$ cat src/rtl/pipe_pkg.sv
// Shared constants and helpers for the lane pipeline registers.
package pipe_pkg;

  localparam logic [1:0] ST_EMPTY = 2'd0;
  localparam logic [1:0] ST_ONE   = 2'd1;
  localparam logic [1:0] ST_TWO   = 2'd2;

  localparam logic ENABLE  = 1'b1;
  localparam logic DISABLE = 1'b0;

  // Width of a packed lane bus: lane i lives at [i*dw +: dw].
  function automatic int unsigned lane_bus_w(input int unsigned lanes, input int unsigned dw);
    return lanes * dw;
  endfunction

endpackage

$ cat src/rtl/plreg_slot.sv
// One group register: LANES valid bits plus LANES*DW payload.
// Invalid lanes capture zero data.
module plreg_slot
  import pipe_pkg::*;
#(
  parameter int unsigned LANES = 2,
  parameter int unsigned DW    = 64
) (
  input  logic                              clk,
  input  logic                              clr_all,
  input  logic                              clr_valid,
  input  logic                              load,
  input  logic [LANES-1:0]                  d_valid,
  input  logic [lane_bus_w(LANES, DW)-1:0]  d_data,
  output logic [LANES-1:0]                  q_valid,
  output logic [lane_bus_w(LANES, DW)-1:0]  q_data
);

  localparam int unsigned BW = lane_bus_w(LANES, DW);

  logic [BW-1:0] masked;

  always_comb begin
    masked = '0;
    for (int unsigned i = 0; i < LANES; i++) begin
      if (d_valid[i]) masked[i*DW +: DW] = d_data[i*DW +: DW];
    end
  end

  // clr_all wins over clr_valid, which wins over load; clr_valid keeps payload.
  always_ff @(posedge clk) begin
    if (clr_all) begin
      q_valid <= '0;
      q_data  <= '0;
    end else if (clr_valid) begin
      q_valid <= '0;
    end else if (load) begin
      q_valid <= d_valid;
      q_data  <= masked;
    end
  end

endmodule

$ cat src/rtl/plreg_skid_lanes.sv
// Multi-lane valid/ready pipeline register with group flush.
// PLREG_SKID_EN adds a skid slot so in_ready is a pure state decode.
module plreg_skid_lanes
  import pipe_pkg::*;
#(
  parameter int unsigned LANES = 2,
  parameter int unsigned DW    = 64
) (
  input  logic                              clk,
  input  logic                              rst,
  input  logic                              flush,
  input  logic [LANES-1:0]                  in_valid,
  input  logic [lane_bus_w(LANES, DW)-1:0]  in_data,
  output logic                              in_ready,
  output logic [LANES-1:0]                  out_valid,
  output logic [lane_bus_w(LANES, DW)-1:0]  out_data,
  input  logic                              out_ready,
  output logic [1:0]                        occupancy
);

  localparam int unsigned BW = lane_bus_w(LANES, DW);
`ifdef PLREG_SKID_EN
  localparam logic SKID_EN = ENABLE;
`else
  localparam logic SKID_EN = DISABLE;
`endif

  typedef enum logic [1:0] {
    S_EMPTY = ST_EMPTY,
    S_ONE   = ST_ONE,
    S_TWO   = ST_TWO
  } state_t;

  state_t           state;
  logic             in_fire;
  logic             out_fire;
  logic             h_load;
  logic             h_drain;
  logic [LANES-1:0] h_d_valid;
  logic [BW-1:0]    h_d_data;
  logic [LANES-1:0] h_valid;
  logic [BW-1:0]    h_data;
`ifdef PLREG_SKID_EN
  logic             s_load;
  logic             s_drain;
  logic [LANES-1:0] s_valid;
  logic [BW-1:0]    s_data;

  assign in_ready = (state != S_TWO) & ~rst;
`else
  assign in_ready = ~rst & (~(|h_valid) | out_ready);
`endif

  assign in_fire   = (|in_valid) & in_ready;
  assign out_fire  = (|h_valid) & out_ready;
  assign out_valid = h_valid;
  assign out_data  = h_data;

  // Slot load/drain controls decoded from state and handshakes.
  always_comb begin
    h_load    = 1'b0;
    h_drain   = 1'b0;
    h_d_valid = in_valid;
    h_d_data  = in_data;
`ifdef PLREG_SKID_EN
    s_load    = 1'b0;
    s_drain   = 1'b0;
`endif
    case (state)
      S_EMPTY: h_load = in_fire;
      S_ONE: begin
        if (in_fire && out_fire) h_load = 1'b1;
        else if (out_fire)       h_drain = 1'b1;
`ifdef PLREG_SKID_EN
        else if (in_fire)        s_load = 1'b1;
`endif
      end
`ifdef PLREG_SKID_EN
      S_TWO: begin
        if (out_fire) begin
          h_load    = 1'b1;
          h_d_valid = s_valid;
          h_d_data  = s_data;
          s_drain   = 1'b1;
        end
      end
`endif
      default: ;
    endcase
  end

  // Group-count state; flush empties everything but leaves payload bits.
  always_ff @(posedge clk) begin
    if (rst || flush) begin
      state <= S_EMPTY;
    end else begin
      case (state)
        S_EMPTY: if (in_fire) state <= S_ONE;
        S_ONE: begin
          if (in_fire && !out_fire && (SKID_EN == ENABLE)) state <= S_TWO;
          else if (!in_fire && out_fire)                   state <= S_EMPTY;
        end
        S_TWO:   if (out_fire) state <= S_ONE;
        default: state <= S_EMPTY;
      endcase
    end
  end

  always_comb begin
    case (state)
      S_ONE:   occupancy = 2'd1;
      S_TWO:   occupancy = 2'd2;
      default: occupancy = 2'd0;
    endcase
  end

  plreg_slot #(.LANES(LANES), .DW(DW)) u_head (
    .clk       (clk),
    .clr_all   (rst),
    .clr_valid (flush | h_drain),
    .load      (h_load),
    .d_valid   (h_d_valid),
    .d_data    (h_d_data),
    .q_valid   (h_valid),
    .q_data    (h_data)
  );

`ifdef PLREG_SKID_EN
  plreg_slot #(.LANES(LANES), .DW(DW)) u_skid (
    .clk       (clk),
    .clr_all   (rst),
    .clr_valid (flush | s_drain),
    .load      (s_load),
    .d_valid   (in_valid),
    .d_data    (in_data),
    .q_valid   (s_valid),
    .q_data    (s_data)
  );
`endif

endmodule

$ cat config.mk
export PLATFORM = asap7
export DESIGN_NAME = plreg_skid_lanes
export DESIGN_NICKNAME = d
export VERILOG_FILES = /design/src/rtl/pipe_pkg.sv /design/src/rtl/plreg_slot.sv /design/src/rtl/plreg_skid_lanes.sv
export SDC_FILE = /design/constraint.sdc
export NUM_CORES = 1
export LEC_CHECK = 0
export BUFFER_PORTS_ARGS = -buffer_cell BUFx2_ASAP7_75t_R
export CAP_MARGIN = 10
export CORE_MARGIN = 2.5
export CORE_UTILIZATION = 46
export CORNER = BC
export DETAILED_ROUTE_END_ITERATION = 10
export GPL_TIMING_DRIVEN = 0
export PLACE_DENSITY = 0.73
export SYNTH_ARGS = -nofsm -noshare
export SYNTH_HDL_FRONTEND = slang
export SYNTH_SLANG_ARGS = --single-unit
export TNS_END_PERCENT = 1
$ cat constraint.sdc
# times in ps, capacitances in fF
create_clock -name clk -period 370 [get_ports clk]
set_clock_uncertainty 10 [all_clocks]
set_input_delay 74 -clock clk [delete_from_list [all_inputs] [get_ports clk]]
set_output_delay 74 -clock clk [all_outputs]
set_load 10 [all_outputs]
==> impl_metrics.tcl <==
set metrics [dict create \
    type_of_element_capturing_the_critical_path "output port" \
    layout-drive-gt1-share_pct 39.4 \
    route.vias.total 7213 \
    outcome "complete, no violations" \
    synth.distinct_cells 17 \
    tritoncts_num_sinks 131 \
    gpl.final_weighted_congestion 0.577 \
    detailedRoute.firstPassIterationCount 4 \
    cp_top_family "buffers and inverters" \
    first_iter_violations 161 \
    die_area_um2 355 \
    drv_cap 0 \
    grt_start_max_net_pins 17 \
    flow.area_growth_from_synthesis_pct 32.6 \
    final_core_util_pct 62.8 \
    finalCriticalPeriod_ps 249 \
    post_synth_and_or_nand_nor_area_fraction_pct 28.4 \
    cp.depth 4 \
    crit_required_ps 286 \
    syn-num-nets 873 \
    grt_util_all_layers_pct 8.68 \
    synthTopCellsByArea "DFFHQNx1_ASAP7_75t_R 43%, AND4x1_ASAP7_75t_R 15%, NOR2x1_ASAP7_75t_R 13%" \
    vias_per_cell 6.36 \
    cellLeakagePower_nw 74.5 \
    grt_pass1_wl_mm 3.89 \
    hp-class "in -> reg" \
    setup_slack_ps 121 \
    tritoncts_clock_tree "done" \
    setup_viol_count_final 0 \
    ys_top_cells_by_count "133 x INVx1_ASAP7_75t_R, 131 x DFFHQNx1_ASAP7_75t_R, 129 x NOR2x1_ASAP7_75t_R" \
    route.detailed.wl_per_inst_um 2.31 \
    totalWireLength_mm 2.61 \
    synth_area_per_cell_um2 0.119 \
    area_of_the_placeable_core_um2 186 \
    cpMaxStageDelayCell "BUFx2_ASAP7_75t_R" \
    ff2ff_path_depth 6 \
    post-route-cell-area_um2 117 \
    ys.warnings.count 1 \
    boundaryPins 267 \
    fin_total_pwr_w 0.00164 \
    post_dp_cell_area_um2 110 \
    flip_flop_and_latch_count_after_synthesis 131 \
    critical_path.most_common_cell "BUFx2_ASAP7_75t_R" \
    worst-endpoint-arrival_ps 165 \
    p_per_area_nw_per_um2 14000 \
    postCtsSetupBuffers 0 \
    row_count 50 \
    yosysSeqAreaShare_pct 43.4 \
    timing.final.max_slew_violations 0 \
    rsz_0062_raised_after_global_routing "false" \
    dominant_cell_type_by_area_after_synthesis "DFFHQNx1_ASAP7_75t_R" \
    clk_pin_slew_ps 13 \
    tritoncts.num_buffers 17 \
    synthesis.area_um2 88.0 \
    timing.critical_path.cells "BUFx3 > BUFx2 > AOI21x1 > BUFx2" \
    antenna_cells_inserted 0 \
    hold_violations 0 \
    drtAntennaViolNets 0 \
    critical_path.max_stage_delay_ps 30 \
    synth_cells 739 \
    period_share_pct 67.3 \
    synth_comb_area_leader "simple AND/OR/NAND/NOR gates" \
    vdd_ir_drop_max_mv 4.76 \
    post-synth-top-count-cell "INVx1_ASAP7_75t_R" \
    number_of_buffers_inserted_by_hold_repair_at_cts 0 \
    setup_total_negative_slack_ps 0 \
    grt_overflow_total 0 \
    synth_compound_area_share_pct 14.6 \
    worst_slew_margin_rel_pct 85.9 \
    vias_in_the_first_global_route 6959 \
    clock_tree.buffer_depth 2 \
    clk-insertion-delay-late_ps 60 \
    setup.worst_path.start_class "primary input" \
    tightestPinTransition_ps 45.2 \
    dieHeight_um 18.8 \
    initial_standard_cell_utilization_of_the_core_pct 47.3 \
    drc 0 \
    ys_async_sr_fraction_pct 0 \
    port_buffers 264 \
    post_cts.resized_instances 0 \
    ctsHtreeMaxLevel 4 \
    setup.worst_path.class "in -> out" \
    synth.top_cell.area_share_pct 43.4 \
    crit_buf_inv 3 \
    area_share_of_xor_xnor_cells_in_the_synthesized_design_pct 0 \
    synth_top_flop_cell "DFFHQNx1_ASAP7_75t_R" \
    critical_path.max_fanout 10 \
    place_ws_ps 121 \
    design.final.nets 1156 \
    hpwl_mm 2.05 \
    die_w_um 18.8 \
    whs_path_depth 3 \
    clock-root-buffer "BUFx4_ASAP7_75t_R" \
    synthAdderAreaFrac_pct 0 \
    achievable-frequency_ghz 4.01 \
]
## routing by layer
layer  vias to the layer above  global-route usage, %  part of all wire [%]  wire, um
M7                           -                      0                     0         0
M6                           0                      0                     0         0
M5                           0                   5.27                   9.4       245
M4                         163                   6.93                    16       416
M3                         470                   14.1                    39      1020
M2                        3595                   17.1                    36       930
M1                        2985                      -                     -         -
## where the power goes
| part | internal [W] | leakage (nW) | switching [W] | total [W] |
|---|---|---|---|---|
| Combinational | 0.000117 | 46.8 | 0.000212 | 0.000329 |
| Sequential | 0.000578 | 21.4 | 0.0000219 | 0.000600 |
| Clock | 0.000472 | 6.24 | 0.000234 | 0.000706 |
| Total | 0.00117 | 74.5 | 0.000468 | 0.00164 |
## layout make-up
class,count,area [um^2]
Sequential cell,131,38.2
Clock buffer,25,5.98
Tie cell,1,0.0437
Fill cell,1069,69.2
Tap cell,100,2.92
Inverter,133,5.82
Timing Repair Buffer,264,19.2
Buffer,72,6.11
Multi-Input combinational cell,402,37.8
Clock inverter,6,0.525
## worst reg2reg max path, stage delays in order, from the launching register on
cell and delay [ps]:
DFFHQNx1_ASAP7_75t_R 46, NAND2x2_ASAP7_75t_R 19, AO21x2_ASAP7_75t_R 25, BUFx6f_ASAP7_75t_R 21
BUFx3_ASAP7_75t_R 25, AND4x1_ASAP7_75t_R 26, AO21x2_ASAP7_75t_R 14
## final timing paths
check	slack, ps	startpoint	end
worst max-delay path	121	rst	in_ready
worst min-delay path	24	in_data[77]	u_head.q_data[77]
worst max register to register	176	u_head.q_valid[1]	u_head.q_data[55]
worst min register to register	38	u_head.q_data[102]	u_head.q_data[102]
## cells in the final DEF (no fill, tap or decap), drive strengths merged
| cell | n |
|---|---|
| AO21 | 129 |
| AOI211 | 1 |
| BUF | 361 |
| AOI21 | 2 |
| INV | 139 |
| TIELO | 1 |
| NOR2 | 130 |
| AND4 | 128 |
| NAND2 | 2 |
| DFFHQN | 131 |
| OA21 | 7 |
| AND3 | 3 |
## registers in the layout (all words and copies together) (netlist names)
register,cells
u_head.q_data,128
u_head.q_valid,2
state,1
## logic make-up (layout without fill, tap and decap cells)
kind of cell / count (synthesis) / after routing
compound gates: 139 / 139
buf+inv: 205 / 500
flops: 131 / 131
other cells: 1 / 1
simple gates: 263 / 263
## through the flow
step / cells / hold WS (ps)
after floorplan: 739 / 35.7
after global routing: 1134 / 20.5
final: 1134 / 24.2
after CTS: 1134 / 22.6
after global placement: 1103 / 37.8
after detailed placement: 1103 / 37.2
Note: power is estimated with default switching activity, not from simulation.
